[src/rtl/axi4_lite_gpio_slave.sv]
// -----------------------------------------------------------------------------
// axi4_lite_gpio_slave
// AXI4-Lite register slave driving an 8-bit LED bank, an 8-bit seven-segment
// latch and a compare-match timer with a maskable, registered interrupt.
//
// Ports
//   ACLK, ARESETn            clock, async active-low reset (release synchronised)
//   S_AW*/S_W*/S_B*          AXI4-Lite write address / data / response
//   S_AR*/S_R*               AXI4-Lite read address / data
//   LED_OUT, SEVENSEG_OUT    register outputs
//   IRQ_OUT                  registered TMR_HIT & IRQ_EN
//
// Write FSM
//   state  | meaning
//   W_IDLE | waiting for address and/or data
//   W_ADDR | address captured, waiting for data
//   W_DATA | data captured, waiting for address
//   W_RESP | response valid, waiting for S_BREADY
// Read FSM
//   state  | meaning
//   R_IDLE | waiting for read address
//   R_DATA | read data valid, waiting for S_RREADY
// -----------------------------------------------------------------------------
module axi4_lite_gpio_slave #(
  parameter int ADDR_WIDTH = 32,
  parameter int DATA_WIDTH = 32
) (
  input  logic                    ACLK,
  input  logic                    ARESETn,
  input  logic [ADDR_WIDTH-1:0]   S_AWADDR,
  input  logic                    S_AWVALID,
  output logic                    S_AWREADY,
  input  logic [DATA_WIDTH-1:0]   S_WDATA,
  input  logic [DATA_WIDTH/8-1:0] S_WSTRB,
  input  logic                    S_WVALID,
  output logic                    S_WREADY,
  output logic                    S_BVALID,
  output logic [1:0]              S_BRESP,
  input  logic                    S_BREADY,
  input  logic [ADDR_WIDTH-1:0]   S_ARADDR,
  input  logic                    S_ARVALID,
  output logic                    S_ARREADY,
  output logic [DATA_WIDTH-1:0]   S_RDATA,
  output logic [1:0]              S_RRESP,
  output logic                    S_RVALID,
  input  logic                    S_RREADY,
  output logic [7:0]              LED_OUT,
  output logic [7:0]              SEVENSEG_OUT,
  output logic                    IRQ_OUT
);

  localparam int         NB          = DATA_WIDTH / 8;
  localparam logic [1:0] RESP_OKAY   = 2'b00;
  localparam logic [1:0] RESP_SLVERR = 2'b10;

  typedef enum logic [1:0] {W_IDLE, W_ADDR, W_DATA, W_RESP} w_state_e;
  typedef enum logic {R_IDLE, R_DATA} r_state_e;

  w_state_e w_state_q, w_state_d;
  r_state_e r_state_q, r_state_d;

  logic                  rst_done_q;
  logic [ADDR_WIDTH-1:0] aw_addr_q;
  logic [DATA_WIDTH-1:0] wdata_q;
  logic [NB-1:0]         wstrb_q;
  logic [1:0]            bresp_q;
  logic [DATA_WIDTH-1:0] rdata_q;
  logic [1:0]            rresp_q;

  logic [7:0]            led_q, seg_q;
  logic [1:0]            ctrl_q;
  logic                  hit_q, hit_d;
  logic [DATA_WIDTH-1:0] cmp_q, cmp_d;
  logic [DATA_WIDTH-1:0] cnt_q, cnt_d;
  logic                  irq_q;

  logic                  aw_hs, w_hs, ar_hs;
  logic                  wr_fire;
  logic [ADDR_WIDTH-1:0] wr_addr;
  logic [DATA_WIDTH-1:0] wr_data;
  logic [NB-1:0]         wr_strb;
  logic [2:0]            wr_idx, rd_idx;
  logic                  wr_ok, wr_en, rd_ok;
  logic [DATA_WIDTH-1:0] rd_data;
  logic                  cmp_wr, hit_clr, tmr_match;
  logic                  unused_addr_lsbs;

  // Ready outputs stay low until one clock after reset release.
  always_ff @(posedge ACLK or negedge ARESETn) begin
    if (!ARESETn) rst_done_q <= 1'b0;
    else          rst_done_q <= 1'b1;
  end

  assign S_AWREADY = rst_done_q && (w_state_q == W_IDLE || w_state_q == W_DATA);
  assign S_WREADY  = rst_done_q && (w_state_q == W_IDLE || w_state_q == W_ADDR);
  assign S_ARREADY = rst_done_q && (r_state_q == R_IDLE);
  assign S_BVALID  = (w_state_q == W_RESP);
  assign S_RVALID  = (r_state_q == R_DATA);
  assign S_BRESP   = bresp_q;
  assign S_RDATA   = rdata_q;
  assign S_RRESP   = rresp_q;

  assign aw_hs = S_AWVALID && S_AWREADY;
  assign w_hs  = S_WVALID && S_WREADY;
  assign ar_hs = S_ARVALID && S_ARREADY;

  // Address/data for the completing write come from the bus when they arrive
  // on the completing edge, otherwise from the holding registers.
  always_comb begin
    w_state_d = w_state_q;
    wr_fire   = 1'b0;
    wr_addr   = aw_addr_q;
    wr_data   = wdata_q;
    wr_strb   = wstrb_q;
    case (w_state_q)
      W_IDLE: begin
        if (aw_hs && w_hs) begin
          w_state_d = W_RESP;
          wr_fire   = 1'b1;
          wr_addr   = S_AWADDR;
          wr_data   = S_WDATA;
          wr_strb   = S_WSTRB;
        end else if (aw_hs) begin
          w_state_d = W_ADDR;
        end else if (w_hs) begin
          w_state_d = W_DATA;
        end
      end
      W_ADDR: begin
        if (w_hs) begin
          w_state_d = W_RESP;
          wr_fire   = 1'b1;
          wr_data   = S_WDATA;
          wr_strb   = S_WSTRB;
        end
      end
      W_DATA: begin
        if (aw_hs) begin
          w_state_d = W_RESP;
          wr_fire   = 1'b1;
          wr_addr   = S_AWADDR;
        end
      end
      W_RESP:  if (S_BREADY) w_state_d = W_IDLE;
      default: w_state_d = W_IDLE;
    endcase
  end

  always_comb begin
    r_state_d = r_state_q;
    case (r_state_q)
      R_IDLE:  if (ar_hs) r_state_d = R_DATA;
      R_DATA:  if (S_RREADY) r_state_d = R_IDLE;
      default: r_state_d = R_IDLE;
    endcase
  end

  always_ff @(posedge ACLK or negedge ARESETn) begin
    if (!ARESETn) begin
      w_state_q <= W_IDLE;
      r_state_q <= R_IDLE;
    end else begin
      w_state_q <= w_state_d;
      r_state_q <= r_state_d;
    end
  end

  // Writable registers are offsets 0x00..0x10; TMR_CNT and above are rejected.
  assign wr_idx  = wr_addr[4:2];
  assign wr_ok   = (wr_addr[ADDR_WIDTH-1:5] == '0) && (wr_idx < 3'd5);
  assign wr_en   = wr_fire && wr_ok;
  assign rd_idx  = S_ARADDR[4:2];
  assign rd_ok   = (S_ARADDR[ADDR_WIDTH-1:5] == '0) && (rd_idx < 3'd6);
  assign unused_addr_lsbs = ^{wr_addr[1:0], S_ARADDR[1:0]};

  assign cmp_wr    = wr_en && (wr_idx == 3'd4);
  assign hit_clr   = wr_en && (wr_idx == 3'd3) && wr_strb[0] && wr_data[0];
  assign tmr_match = ctrl_q[1] && (cmp_q != '0) && (cnt_q == cmp_q);

  always_comb begin
    cmp_d = cmp_q;
    if (cmp_wr) begin
      for (int i = 0; i < NB; i++) begin
        if (wr_strb[i]) cmp_d[8*i +: 8] = wr_data[8*i +: 8];
      end
    end
  end

  // A CMP write restarts the count; a timer hit beats a same-edge W1C clear.
  always_comb begin
    cnt_d = cnt_q;
    if (cmp_wr)         cnt_d = '0;
    else if (tmr_match) cnt_d = '0;
    else if (ctrl_q[1]) cnt_d = cnt_q + DATA_WIDTH'(1);
    hit_d = hit_q;
    if (tmr_match)    hit_d = 1'b1;
    else if (hit_clr) hit_d = 1'b0;
  end

  always_comb begin
    rd_data = '0;
    if (rd_ok) begin
      case (rd_idx)
        3'd0:    rd_data[7:0] = led_q;
        3'd1:    rd_data[7:0] = seg_q;
        3'd2:    rd_data[1:0] = ctrl_q;
        3'd3:    rd_data[0]   = hit_q;
        3'd4:    rd_data      = cmp_q;
        3'd5:    rd_data      = cnt_q;
        default: rd_data      = '0;
      endcase
    end
  end

  always_ff @(posedge ACLK or negedge ARESETn) begin
    if (!ARESETn) begin
      aw_addr_q <= '0;
      wdata_q   <= '0;
      wstrb_q   <= '0;
      bresp_q   <= RESP_OKAY;
      rdata_q   <= '0;
      rresp_q   <= RESP_OKAY;
      led_q     <= '0;
      seg_q     <= '0;
      ctrl_q    <= '0;
      hit_q     <= 1'b0;
      cmp_q     <= '0;
      cnt_q     <= '0;
      irq_q     <= 1'b0;
    end else begin
      if (aw_hs) aw_addr_q <= S_AWADDR;
      if (w_hs) begin
        wdata_q <= S_WDATA;
        wstrb_q <= S_WSTRB;
      end
      if (wr_fire) bresp_q <= wr_ok ? RESP_OKAY : RESP_SLVERR;
      if (ar_hs) begin
        rdata_q <= rd_data;
        rresp_q <= rd_ok ? RESP_OKAY : RESP_SLVERR;
      end
      if (wr_en && wr_strb[0]) begin
        case (wr_idx)
          3'd0:    led_q  <= wr_data[7:0];
          3'd1:    seg_q  <= wr_data[7:0];
          3'd2:    ctrl_q <= wr_data[1:0];
          default: ;
        endcase
      end
      cmp_q <= cmp_d;
      cnt_q <= cnt_d;
      hit_q <= hit_d;
      irq_q <= hit_q && ctrl_q[0];
    end
  end

  assign LED_OUT      = led_q;
  assign SEVENSEG_OUT = seg_q;
  assign IRQ_OUT      = irq_q;

endmodule
[config.mk]
export PLATFORM = ihp-sg13g2
export DESIGN_NAME = axi4_lite_gpio_slave
export DESIGN_NICKNAME = d
export VERILOG_FILES = /design/src/rtl/axi4_lite_gpio_slave.sv
export SDC_FILE = /design/constraint.sdc
export NUM_CORES = 1
export LEC_CHECK = 0
export BUFFER_PORTS_ARGS = -buffer_cell sg13g2_buf_4
export CAP_MARGIN = 10
export CORE_MARGIN = 30
export CORE_UTILIZATION = 30
export DETAILED_ROUTE_END_ITERATION = 16
export HOLD_SLACK_MARGIN = 0.03
export PLACE_DENSITY = 0.49
export REMOVE_ABC_BUFFERS = 1
export SLEW_MARGIN = 25
export SYNTH_ARGS = -nofsm -noshare
export SYNTH_HDL_FRONTEND = slang
export SYNTH_SLANG_ARGS = --single-unit
[constraint.sdc]
create_clock -name ACLK -period 2.5 [get_ports ACLK]
set_clock_uncertainty 0.2 [all_clocks]
set_input_delay 0.25 -clock ACLK [delete_from_list [all_inputs] [get_ports ACLK]]
set_output_delay 0.25 -clock ACLK [all_outputs]
set_load 0.005 [all_outputs]
==> results of run 1 <==
final cells by class:
class                           instances  area (µm²)
Multi-Input combinational cell        607        7750
Fill cell                            3606       35800
Inverter                               45         245
Tie cell                                3        21.8
Timing Repair Buffer                  354        4520
Clock buffer                           49        1500
Sequential cell                       188        9210
Clock inverter                          4        21.8
worst min-delay path, stage by stage:
cell	delay, ps
buf_4	60
nand2_1	220
o21ai_1	80
placed cells by master (no fill, tap or decap), types with 6 or more instances in the layout:
cell and instances:
a21oi_1 20, a21oi_2 9, a22oi_1 40, and2_1 15, and4_1 6, buf_1 101, buf_16 16, buf_2 11
buf_4 164, buf_8 38, dfrbpq_1 188, dlygate4sd3_1 73, inv_1 49, mux2_1 182, mux4_1 7, nand2_1 45
nand2b_1 10, nand3_1 14, nand4_1 24, nor2_1 28, nor2b_1 6, nor3_1 69, nor4_1 35, o21ai_1 44
xor2_1 29
synthesized netlist by cell type (2+ instances only):
cell	number
a21o_1	2
a21oi_1	20
a21oi_2	9
a221oi_1	5
a22oi_1	40
and2_1	15
and3_1	2
and4_1	6
buf_1	59
buf_2	10
buf_4	10
buf_8	5
dfrbpq_1	188
inv_1	45
mux2_1	182
mux4_1	7
nand2_1	45
nand2b_1	10
nand3_1	14
nand3b_1	4
nand4_1	24
nor2_1	28
nor2b_1	6
nor3_1	69
nor4_1	35
o21ai_1	44
or3_1	3
or4_1	5
xor2_1	29
per-stage QoR:
step	std cells	setup TNS, ps	power, µW
after floorplan	843	-143110	5720
after global placement	1124	0	6100
after detailed placement	1124	0	6110
after CTS	1249	0	9080
after global routing	1250	0	9340
final	1250	0	9010
where the power goes:
group / internal, µW / switching, µW
sequential: 4730 / 182
clock: 1910 / 964
combinational: 740 / 486
total: 7380 / 1630
worst paths after layout:
path / start / endpoint / slack [ps] / depth (start not counted)
min reg2reg: S_RDATA[13]$_DFFE_PN0P_ / S_RDATA[13]$_DFFE_PN0P_ / 90 / 2
max: w_state_q[0]$_DFFE_PN0P_ / cnt_q[1]$_DFFE_PN0P_ / 210 / 11
min: S_ARVALID / S_RVALID$_DFF_PN0_ / 70 / 3
max reg2reg: w_state_q[0]$_DFFE_PN0P_ / cnt_q[1]$_DFFE_PN0P_ / 210 / 11
min in group asynchronous: ARESETn / wdata_q[3]$_DFF_PN0_ / 280 / 2
max in group asynchronous: ARESETn / wdata_q[5]$_DFF_PN0_ / 1090 / 5
cell families after synthesis:
logic type	count (synthesis)	share of synthesized area [%]
AO/OA/AOI/OAI	120	6.91
buffers and inverters	129	5.70
XOR/XNOR	29	2.34
AND/OR/NAND/NOR	269	14.0
other	2	0.0806
flip-flops	188	51.2
multiplexers	189	19.8
routing by layer:
layer	vias to the layer above	track usage, %	routed length (µm)
Metal4	0	0	612
Metal3	96	10.6	20700
Metal5	-	0	0
Metal1	4137	-	-
Metal2	3750	15.3	23400
state kept, by name, indices dropped and copies added (netlist names), 4 cells and up:
signal and count:
LED_OUT 8, cmp_q 32, cnt_q 32, wstrb_q 4, aw_addr_q 30, S_RDATA 32, SEVENSEG_OUT 8, wdata_q 32
==> flow_summary.rst, run 1 <==
.. list-table::
   :header-rows: 1

   * - Metric
     - Value
   * - Run status
     - finished with violations
   * - Required time of the critical path
     - 2570 ps
   * - Cell types with the largest area share after synthesis
     - dfrbpq_1 51%, mux2_1 18%, nor3_1 3.5%
   * - Max-fanout violation count
     - 1
   * - Crit-path leading delay family
     - buffers and inverters
   * - Global-route wire length before repair
     - 66900 µm
   * - Seq/Total Area, Yosys
     - 51.2%
   * - Highest Clock Rate
     - 436 MHz
   * - Initial core utilization
     - 30.5%
   * - Kind of critical path
     - reg2reg
   * - Post-Synthesis Cells
     - 926
   * - Maximum number of pins on one net before global-route repair
     - 17
   * - Number of synthesized register bits
     - 188
   * - Total setup violations reported at the end of the flow
     - 0
   * - Worst hold-check path type
     - in2reg
   * - Antenna violations before repair
     - 0
   * - Post-CTS Setup Inserts
     - 0
   * - Share of the core filled with cells in the final layout
     - 39.4%
   * - Grt total ovfl
     - 0
   * - Arrival @ worst endpoint
     - 2360 ps
   * - Final weighted congestion of routability-driven global placement
     - 0.525
   * - Average size of a mapped cell
     - 19.4 µm²
   * - Clock tree from TritonCTS
     - done
   * - Synthesized area
     - 18000 µm²
   * - Routed via count divided by cell count
     - 6.39
   * - Most numerous cell on the critical path
     - buf_1
   * - Final worst-path setup slack
     - 206 ps
   * - Worst-path maximum fanout
     - 8
   * - Kind of end point of the critical path
     - flip-flop
   * - Detailed placer's ending HPWL
     - 35600 µm
   * - Max-cap violation count
     - 0
   * - Crit-path slowest cell
     - dfrbpq_1
   * - CTS resizes
     - 0
   * - Worst hold margin
     - 72.1 ps
   * - Worst Max-Slew Pin Slew
     - 406 ps
   * - Area after DPL
     - 20600 µm²
   * - Wirelength per Cell
     - 35.8 µm
   * - Layout Area Growth over Synthesis
     - 29.3%
   * - Cell Chain, Critical Path
     - nand3b_1 > buf_1 > mux2_1 > or4_1 > a221oi_1 > buf_1 > nand4_1 > buf_8 > buf_1 > a21oi_1 > mux2_1
   * - Horizontal die dimension
     - 305 µm
   * - Clock-pin transition on the worst setup and hold timing paths
     - 30 ps
   * - Pins Over Slew Limit
     - 0
   * - Unrepaired setup endpoints after global routing
     - no
   * - Number of nets in the layout
     - 1355
   * - Period utilisation layout
     - 91.7%
   * - Library cell occupying the most area in the post-synthesis netlist
     - dfrbpq_1
   * - 1st-iter DRT viols
     - 351
   * - Ys Warns
     - 1
   * - CP bufs+invs
     - 4
   * - Latest clock arrival within the worst-skew pair
     - 390 ps
   * - Top flip-flop cell by instance count after synthesis
     - dfrbpq_1
   * - Design area
     - 23300 µm²
   * - Hold-fix buffers at CTS
     - 72
   * - Vertical extent of the die
     - 305 µm
   * - Slowest Stage Delay on Critical Path
     - 250 ps
   * - GRT Overall Usage
     - 6.35%
   * - Number of levels in the clock H-tree
     - 5
   * - Post-synth cell types
     - 34
   * - Failing checks
     - max-fanout violations
   * - Number of buffers created by CTS
     - 49
   * - Element type at the critical path start
     - flip-flop
   * - I/O pins
     - 165
   * - Final hold violation count
     - 0
   * - Area of the die
     - 93000 µm²
   * - Clock tree root driver cell
     - buf_8
   * - Placement-stage worst setup slack
     - 151 ps
   * - Post-route DRC violation count
     - 0
   * - Leakage dissipation
     - 2.42 µW
   * - Number of vias in the routed layout
     - 7983
   * - Number of input and output port buffers inserted
     - 158
   * - Number of well taps
     - 0
   * - Placeable Area
     - 59100 µm²
   * - Number of sinks driven by the clock tree
     - 188
   * - Maximum vdd ir drop
     - 0.00570 V
   * - Portion of synthesized cell area occupied by the leading cell type
     - 51.2%
   * - Final wirelength
     - 44700 µm
   * - Share of final-layout standard cells stronger than drive strength 1
     - 19.2%
   * - Number of diodes added for antenna fixing
     - 0
   * - Power per cell area
     - 387 nW/µm²
   * - Final Critical Period
     - 2290 ps
   * - DR pass1 iterations
     - 4
   * - Via count of the first global-routing pass
     - 8811
   * - Site Rows
     - 64
   * - Number of routed nets with antenna violations
     - 0
   * - Clock tree buffer depth
     - 3
   * - Slew Limit Headroom
     - 83.8%
No activity file was read; power rests on OpenSTA's default activity.
==> run 2: changes to the inputs <==
--- a/config.mk
+++ b/config.mk
@@ -6,12 +6,14 @@
 export NUM_CORES = 1
 export LEC_CHECK = 0
 export BUFFER_PORTS_ARGS = -buffer_cell sg13g2_buf_4
-export CAP_MARGIN = 10
+export CAP_MARGIN = 25
+export CELL_PAD_IN_SITES_DETAIL_PLACEMENT = 1
+export CELL_PAD_IN_SITES_GLOBAL_PLACEMENT = 2
 export CORE_MARGIN = 30
 export CORE_UTILIZATION = 30
 export DETAILED_ROUTE_END_ITERATION = 16
 export HOLD_SLACK_MARGIN = 0.03
-export PLACE_DENSITY = 0.49
+export PLACE_DENSITY = 0.65
 export REMOVE_ABC_BUFFERS = 1
 export SLEW_MARGIN = 25
 export SYNTH_ARGS = -nofsm -noshare
==> flow_summary.rst, run 2 (synthesis gave the netlist of run 1 again) <==
.. list-table::
   :header-rows: 1

   * - Metric
     - Value
   * - Run status
     - finished with violations (unchanged)
   * - Failing checks
     - max-fanout violations (unchanged)
   * - Depth of the worst register-to-register path
     - 11 (unchanged)
   * - Site Rows
     - 64 (unchanged)
   * - Kind of end point of the critical path
     - flip-flop (unchanged)
   * - Wirelength per Cell
     - 37.0 µm (was 35.8 µm)
   * - Clock tree buffer depth
     - 3 (unchanged)
   * - Final weighted congestion of routability-driven global placement
     - 0.543 (was 0.525)
   * - Worst-path maximum fanout
     - 7 (was 8)
   * - Final wirelength
     - 46400 µm (was 44700 µm)
   * - Maximum number of pins on one net before global-route repair
     - 17 (unchanged)
   * - Total setup violations reported at the end of the flow
     - 0 (unchanged)
   * - Number of vias in the routed layout
     - 8044 (was 7983)
   * - Max-fanout violation count
     - 1 (unchanged)
   * - Number of diodes added for antenna fixing
     - 0 (unchanged)
   * - Worst Hold Path Cells
     - 4 (was 3)
   * - GRT Overall Usage
     - 6.59% (was 6.35%)
   * - I/O pins
     - 165 (unchanged)
   * - Leakage dissipation
     - 2.34 µW (was 2.42 µW)
   * - Clock tree root driver cell
     - buf_8 (unchanged)
   * - Capturing point of the worst reg2reg path
     - cnt_q[3]$_DFFE_PN0P_ (was cnt_q[1]$_DFFE_PN0P_)
   * - Number of nets in the layout
     - 1360 (was 1355)
   * - Slew Limit Headroom
     - 76.1% (was 83.8%)
   * - DR pass1 iterations
     - 4 (unchanged)
   * - Number of sinks driven by the clock tree
     - 188 (unchanged)
   * - Share of final-layout standard cells stronger than drive strength 1
     - 19.1% (was 19.2%)
   * - Worst hold margin
     - 59.4 ps (was 72.1 ps)
   * - Area after DPL
     - 20500 µm² (was 20600 µm²)
   * - Area of the die
     - 93000 µm² (unchanged)
   * - Slowest Stage Delay on Critical Path
     - 270 ps (was 250 ps)
   * - Detailed placer's ending HPWL
     - 37100 µm (was 35600 µm)
   * - Grt total ovfl
     - 0 (unchanged)
   * - Arrival @ worst endpoint
     - 2360 ps (about the same)
   * - Kind of critical path
     - reg2reg (unchanged)
   * - Global-route wire length before repair
     - 69800 µm (was 66900 µm)
   * - Highest-count cells in the layout ignoring fill and taps
     - 188 x dfrbpq_1, 182 x mux2_1, 160 x buf_4 (was 188 x dfrbpq_1, 182 x mux2_1, 164 x buf_4)
   * - Period utilisation layout
     - 92.3% (was 91.7%)
   * - Worst hold-check path type
     - in2reg (unchanged)
   * - Launching point of the worst reg2reg path
     - rst_done_q$_DFF_PN0_ (was w_state_q[0]$_DFFE_PN0P_)
   * - Number of well taps
     - 0 (unchanged)
   * - Commonest non-fill, non-tap cell in the layout
     - dfrbpq_1 (unchanged)
   * - Clock tree from TritonCTS
     - done (unchanged)
   * - Number of routed nets with antenna violations
     - 0 (unchanged)
   * - Pins Over Slew Limit
     - 0 (unchanged)
   * - Layout fillers
     - 3878 (was 3606)
   * - Vertical extent of the die
     - 305 µm (unchanged)
   * - Final Critical Period
     - 2310 ps (was 2290 ps)
   * - Latest clock arrival within the worst-skew pair
     - 380 ps (was 390 ps)
   * - Element type at the critical path start
     - flip-flop (unchanged)
   * - Design area
     - 23300 µm² (about the same)
   * - Number of buffers created by CTS
     - 49 (unchanged)
   * - Number of levels in the clock H-tree
     - 5 (unchanged)
   * - Power per cell area
     - 387 nW/µm² (about the same)
   * - Minimum setup slack among reg-to-reg paths
     - 190 ps (was 210 ps)
   * - Final hold violation count
     - 0 (unchanged)
   * - Worst Max-Slew Pin Slew
     - 599 ps (was 406 ps)
   * - Layout Area Growth over Synthesis
     - 29.3% (about the same)
   * - Maximum vdd ir drop
     - 0.00510 V (was 0.00570 V)
   * - Initial core utilization
     - 30.5% (unchanged)
   * - Required time of the critical path
     - 2560 ps (was 2570 ps)
   * - Placeable Area
     - 59100 µm² (unchanged)
   * - Hold wc startpoint
     - S_ARADDR[4] (was S_ARVALID)
   * - Max-cap violation count
     - 0 (unchanged)
   * - Horizontal die dimension
     - 305 µm (unchanged)
   * - Final setup TNS
     - 0 ps (unchanged)
   * - Via count of the first global-routing pass
     - 9131 (was 8811)
   * - Crit-path slowest cell
     - dfrbpq_1 (unchanged)
   * - Unrepaired setup endpoints after global routing
     - no (unchanged)
   * - Worst Hold Path EP
     - S_RDATA[0]$_DFFE_PN0P_ (was S_RVALID$_DFF_PN0_)
   * - Highest Clock Rate
     - 433 MHz (was 436 MHz)
   * - CP Launch Point
     - rst_done_q$_DFF_PN0_ (was w_state_q[0]$_DFFE_PN0P_)
   * - 1st-iter DRT viols
     - 351 (unchanged)
   * - Post-route DRC violation count
     - 0 (unchanged)
   * - Number of input and output port buffers inserted
     - 158 (unchanged)
   * - Antenna violations before repair
     - 0 (unchanged)
   * - Routed via count divided by cell count
     - 6.41 (was 6.39)
   * - Cell Chain, Critical Path
     - nand3b_1 > buf_4 > mux2_1 > or4_1 > a221oi_1 > buf_1 > nand4_1 > buf_4 > buf_2 > a21oi_1 > mux2_1 (was nand3b_1 > buf_1 > mux2_1 > or4_1 > a221oi_1 > buf_1 > nand4_1 > buf_8 > buf_1 > a21oi_1 > mux2_1)
   * - Clock-pin transition on the worst setup and hold timing paths
     - 30 ps (about the same)
-- run 2: cell types whose count changed in the layout (fill, tap and decap cells not counted) --
cell | before | now
buf_4 | 164 | 160
buf_8 | 38 | 35
buf_1 | 101 | 103
buf_2 | 11 | 18
dlygate4sd3_1 | 73 | 76
-- run 2: worst max path at each step --
stage,to
after floorplan,SEVENSEG_OUT[0]$_DFFE_PN0P_
after global placement,cnt_q[3]$_DFFE_PN0P_
after detailed placement,cnt_q[19]$_DFFE_PN0P_
after CTS,S_RDATA[7]$_DFFE_PN0P_
after global routing,cnt_q[3]$_DFFE_PN0P_
final,cnt_q[3]$_DFFE_PN0P_
-- run 2: routing by layer --
layer | GRT usage, % | routed length, µm | up-vias
Metal1 | - | - | 4142
Metal3 | 11.1 | 21600 | 74
Metal5 | 0 | 0 | -
Metal4 | 0.0412 | 435 | 0
Metal2 | 15.6 | 24400 | 3828
-- run 2: stage by stage --
stage	setup WS (ps)	instances	utilization, %	total power [µW]
final	193	1255	39.4	9020
after global routing	5.96	1255	39.4	9350
after CTS	164	1255	39.4	9090
after detailed placement	-24.6	1123	34.7	6110
after global placement	42.2	1123	34.7	6090
after floorplan	-2170	843	-	5720
-- run 2: area by class of cell --
class | instances | area [µm²] | area share, %
tie cells | 3 | 21.8 | 0.0935
multi-input cells | 607 | 7750 | 33.3
repair buffers | 359 | 4520 | 19.4
clock buffers | 49 | 1500 | 6.46
clock inverters | 4 | 21.8 | 0.0935
inverters | 45 | 245 | 1.05
flip-flops and latches | 188 | 9210 | 39.6
-- run 2: power by group --
group	internal [µW]	switching (µW)	total [µW]
combinational	743	476	1220
clock	1900	964	2870
sequential	4740	192	4930
total	7380	1630	9020
-- run 2: worst max-delay path: cells and delay by family (launching register included) --
family | cells | cell delay [ps]
AND/OR/NAND/NOR | 3 | 510
multiplexers | 2 | 320
flip-flops | 1 | 270
buffers and inverters | 4 | 580
AO/OA/AOI/OAI | 2 | 300
-- run 2: timing repair --
action | 4_1_cts | 5_1_grt
resized for setup | 0 | 0
setup buffers | 3 | 0
hold buffers | 76 | 0
endpoints found under the setup margin | 24 | 0
endpoints found under the hold margin | 115 | 0
==> run 3: changes to the inputs <==
--- a/config.mk
+++ b/config.mk
@@ -8,12 +8,13 @@
 export BUFFER_PORTS_ARGS = -buffer_cell sg13g2_buf_4
 export CAP_MARGIN = 25
 export CELL_PAD_IN_SITES_DETAIL_PLACEMENT = 1
-export CELL_PAD_IN_SITES_GLOBAL_PLACEMENT = 2
+export CELL_PAD_IN_SITES_GLOBAL_PLACEMENT = 1
 export CORE_MARGIN = 30
 export CORE_UTILIZATION = 30
+export CTS_CLUSTER_SIZE = 4
 export DETAILED_ROUTE_END_ITERATION = 16
 export HOLD_SLACK_MARGIN = 0.03
-export PLACE_DENSITY = 0.65
+export PLACE_DENSITY = 0.57
 export REMOVE_ABC_BUFFERS = 1
 export SLEW_MARGIN = 25
 export SYNTH_ARGS = -nofsm -noshare
==> flow_summary.rst, run 3 (synthesis gave the netlist of run 1 again) <==
.. list-table::
   :header-rows: 1

   * - Metric
     - Value
   * - Detailed placer's ending HPWL
     - 36600 µm (was 37100 µm)
   * - Placed Instances
     - 1127 (was 1123)
   * - Antenna violations before repair
     - 0 (unchanged)
   * - Placeable Area
     - 59100 µm² (unchanged)
   * - Worst-path maximum fanout
     - 7 (unchanged)
   * - Clock tree root driver cell
     - buf_8 (unchanged)
   * - Slew Limit Headroom
     - 80.0% (was 76.1%)
   * - Number of input and output port buffers inserted
     - 158 (unchanged)
   * - Final total power
     - 9040 µW (was 9020 µW)
   * - Area after DPL
     - 20500 µm² (about the same)
   * - Arrival @ worst endpoint
     - 2420 ps (was 2360 ps)
   * - Vertical extent of the die
     - 305 µm (unchanged)
   * - Final Critical Period
     - 2360 ps (was 2310 ps)
   * - Highest Clock Rate
     - 424 MHz (was 433 MHz)
   * - Clock-pin transition on the worst setup and hold timing paths
     - 30 ps (about the same)
   * - Horizontal die dimension
     - 305 µm (unchanged)
   * - Clock tree from TritonCTS
     - done (unchanged)
   * - Launching point of the worst reg2reg path
     - w_state_q[0]$_DFFE_PN0P_ (was rst_done_q$_DFF_PN0_)
   * - Final hold violation count
     - 0 (unchanged)
   * - Worst hold-check path type
     - in2reg (unchanged)
   * - Layout Area Growth over Synthesis
     - 29.4% (was 29.3%)
   * - Area of the die
     - 93000 µm² (unchanged)
   * - Unrepaired setup endpoints after global routing
     - no (unchanged)
   * - GRT Overall Usage
     - 6.49% (was 6.59%)
   * - Final weighted congestion of routability-driven global placement
     - 0.511 (was 0.543)
   * - Required time of the critical path
     - 2560 ps (about the same)
   * - Max-cap violation count
     - 0 (unchanged)
   * - Post-route DRC violation count
     - 0 (unchanged)
   * - Site Rows
     - 64 (unchanged)
   * - Clock tree buffer depth
     - 3 (unchanged)
   * - Maximum vdd ir drop
     - 0.00714 V (was 0.00510 V)
   * - Most numerous cell on the critical path
     - buf_4
   * - I/O pins
     - 165 (unchanged)
   * - Crit-path slowest cell
     - dlygate4sd3_1 (was dfrbpq_1)
   * - Cell Chain, Critical Path
     - dlygate4sd3_1 > buf_4 > nand3b_1 > buf_4 > mux2_1 > or4_1 > a221oi_1 > buf_1 > nand4_1 > buf_4 > buf_2 > a21oi_1 > mux2_1 (was nand3b_1 > buf_4 > mux2_1 > or4_1 > a221oi_1 > buf_1 > nand4_1 > buf_4 > buf_2 > a21oi_1 > mux2_1)
   * - Highest-count cells in the layout ignoring fill and taps
     - 188 x dfrbpq_1, 182 x mux2_1, 161 x buf_4 (was 188 x dfrbpq_1, 182 x mux2_1, 160 x buf_4)
   * - Final wirelength
     - 45900 µm (was 46400 µm)
   * - Max-fanout violation count
     - 1 (unchanged)
   * - Period utilisation layout
     - 94.4% (was 92.3%)
   * - Grt total ovfl
     - 0 (unchanged)
   * - Number of vias in the routed layout
     - 8011 (was 8044)
   * - Element type at the critical path start
     - input pin (was flip-flop)
   * - Number of buffers created by CTS
     - 49 (unchanged)
   * - Routed via count divided by cell count
     - 6.36 (was 6.41)
   * - Slowest Stage Delay on Critical Path
     - 360 ps (was 270 ps)
   * - Initial core utilization
     - 30.5% (unchanged)
   * - Global-route wire length before repair
     - 68900 µm (was 69800 µm)
   * - Pins Over Slew Limit
     - 0 (unchanged)
   * - Maximum number of pins on one net before global-route repair
     - 17 (unchanged)
   * - DR pass1 iterations
     - 4 (unchanged)
   * - Latest clock arrival within the worst-skew pair
     - 380 ps (about the same)
   * - Kind of critical path
     - in2reg (was reg2reg)
   * - Design area
     - 23300 µm² (about the same)
   * - Power per cell area
     - 388 nW/µm² (was 387 nW/µm²)
   * - Final non-filler cell total
     - 1259 (was 1255)
   * - Number of routed nets with antenna violations
     - 0 (unchanged)
   * - CTS resizes
     - 0 (unchanged)
   * - Number of diodes added for antenna fixing
     - 0 (unchanged)
   * - Via count of the first global-routing pass
     - 8965 (was 9131)
   * - Run status
     - finished with violations (unchanged)
   * - CP bufs+invs
     - 6 (was 4)
   * - Number of sinks driven by the clock tree
     - 188 (unchanged)
   * - Leakage dissipation
     - 2.32 µW (was 2.34 µW)
   * - Commonest non-fill, non-tap cell in the layout
     - dfrbpq_1 (unchanged)
   * - Crit-path leading delay family
     - buffers and inverters (unchanged)
   * - Total setup violations reported at the end of the flow
     - 0 (unchanged)
   * - Number of levels in the clock H-tree
     - 5 (unchanged)
   * - Hold wc startpoint
     - S_ARADDR[4] (unchanged)
   * - Number of nets in the layout
     - 1364 (was 1360)
   * - Share of final-layout standard cells stronger than drive strength 1
     - 18.9% (was 19.1%)
   * - CP Launch Point
     - S_AWVALID (was rst_done_q$_DFF_PN0_)
   * - Number of well taps
     - 0 (unchanged)
   * - Failing checks
     - max-fanout violations (unchanged)
   * - Wirelength per Cell
     - 36.5 µm (was 37.0 µm)
   * - 1st-iter DRT viols
     - 363 (was 351)
   * - Worst Max-Slew Pin Slew
     - 502 ps (was 599 ps)
   * - Kind of end point of the critical path
     - flip-flop (unchanged)
## run 3: worst reg2reg max path, stage delays in order (launching register included)
cell and delay [ps]:
dfrbpq_1 260, nand3b_1 140, buf_4 110, mux2_1 170, or4_1 220, a221oi_1 170
buf_1 180, nand4_1 140, buf_4 130, buf_2 140, a21oi_1 150, mux2_1 180
## run 3: area by class of cell
cell class / instances / area (µm²)
multi-input combinational: 607 / 7750
inverter: 45 / 245
tie: 3 / 21.8
fill: 3914 / 35800
clock buffer: 49 / 1500
clock inverter: 4 / 21.8
timing repair buffer: 363 / 4550
sequential: 188 / 9210
## run 3: path summary, 6_finish.rpt
kind                                                 to  slack (ps)  depth (start not counted)
worst min register to register  S_RDATA[24]$_DFFE_PN0P_          90                          2
max in group asynchronous        aw_addr_q[9]$_DFF_PN0_        1050                          5
worst min-delay path             S_RDATA[0]$_DFFE_PN0P_          80                          4
worst max register to register     cnt_q[1]$_DFFE_PN0P_         200                         11
min in group asynchronous          cnt_q[0]$_DFFE_PN0P_         310                          2
worst max-delay path               cnt_q[1]$_DFFE_PN0P_         140                         13
## run 3: metal layers
layer   vias to the layer above  track usage, %  routed length [µm]  part of all wire (%)
Metal4                        4               0                 245                  0.53
Metal3                       57            10.4               20200                    44
Metal2                     3800            16.1               25500                    55
Metal1                     4150               -                   -                     -
Metal5                        -               0                  47                  0.10
## run 3: stage by stage
step	setup TNS, ps	setup slack [ps]	hold WS, ps	utilization (%)
4_1_cts	0	96.3	31.3	39.3
3_5_place_dp	0	44.8	82.7	34.7
5_1_grt	0	2.09	40.5	39.4
3_3_place_gp	0	55.4	80.2	34.7
6_report	0	140	78.5	39.4
2_1_floorplan	-143110	-2170	63.6	-
## run 3: timing repair
action	4_1_cts	5_1_grt
setup buffers	0	2
hold endpoints to repair	121	6
hold buffers	75	2
endpoints found under the setup margin	0	35
## run 3: power breakdown
part,internal (µW),switching [µW]
Clock,1900,970
Sequential,4730,195
Combinational,751,480
Total,7390,1640
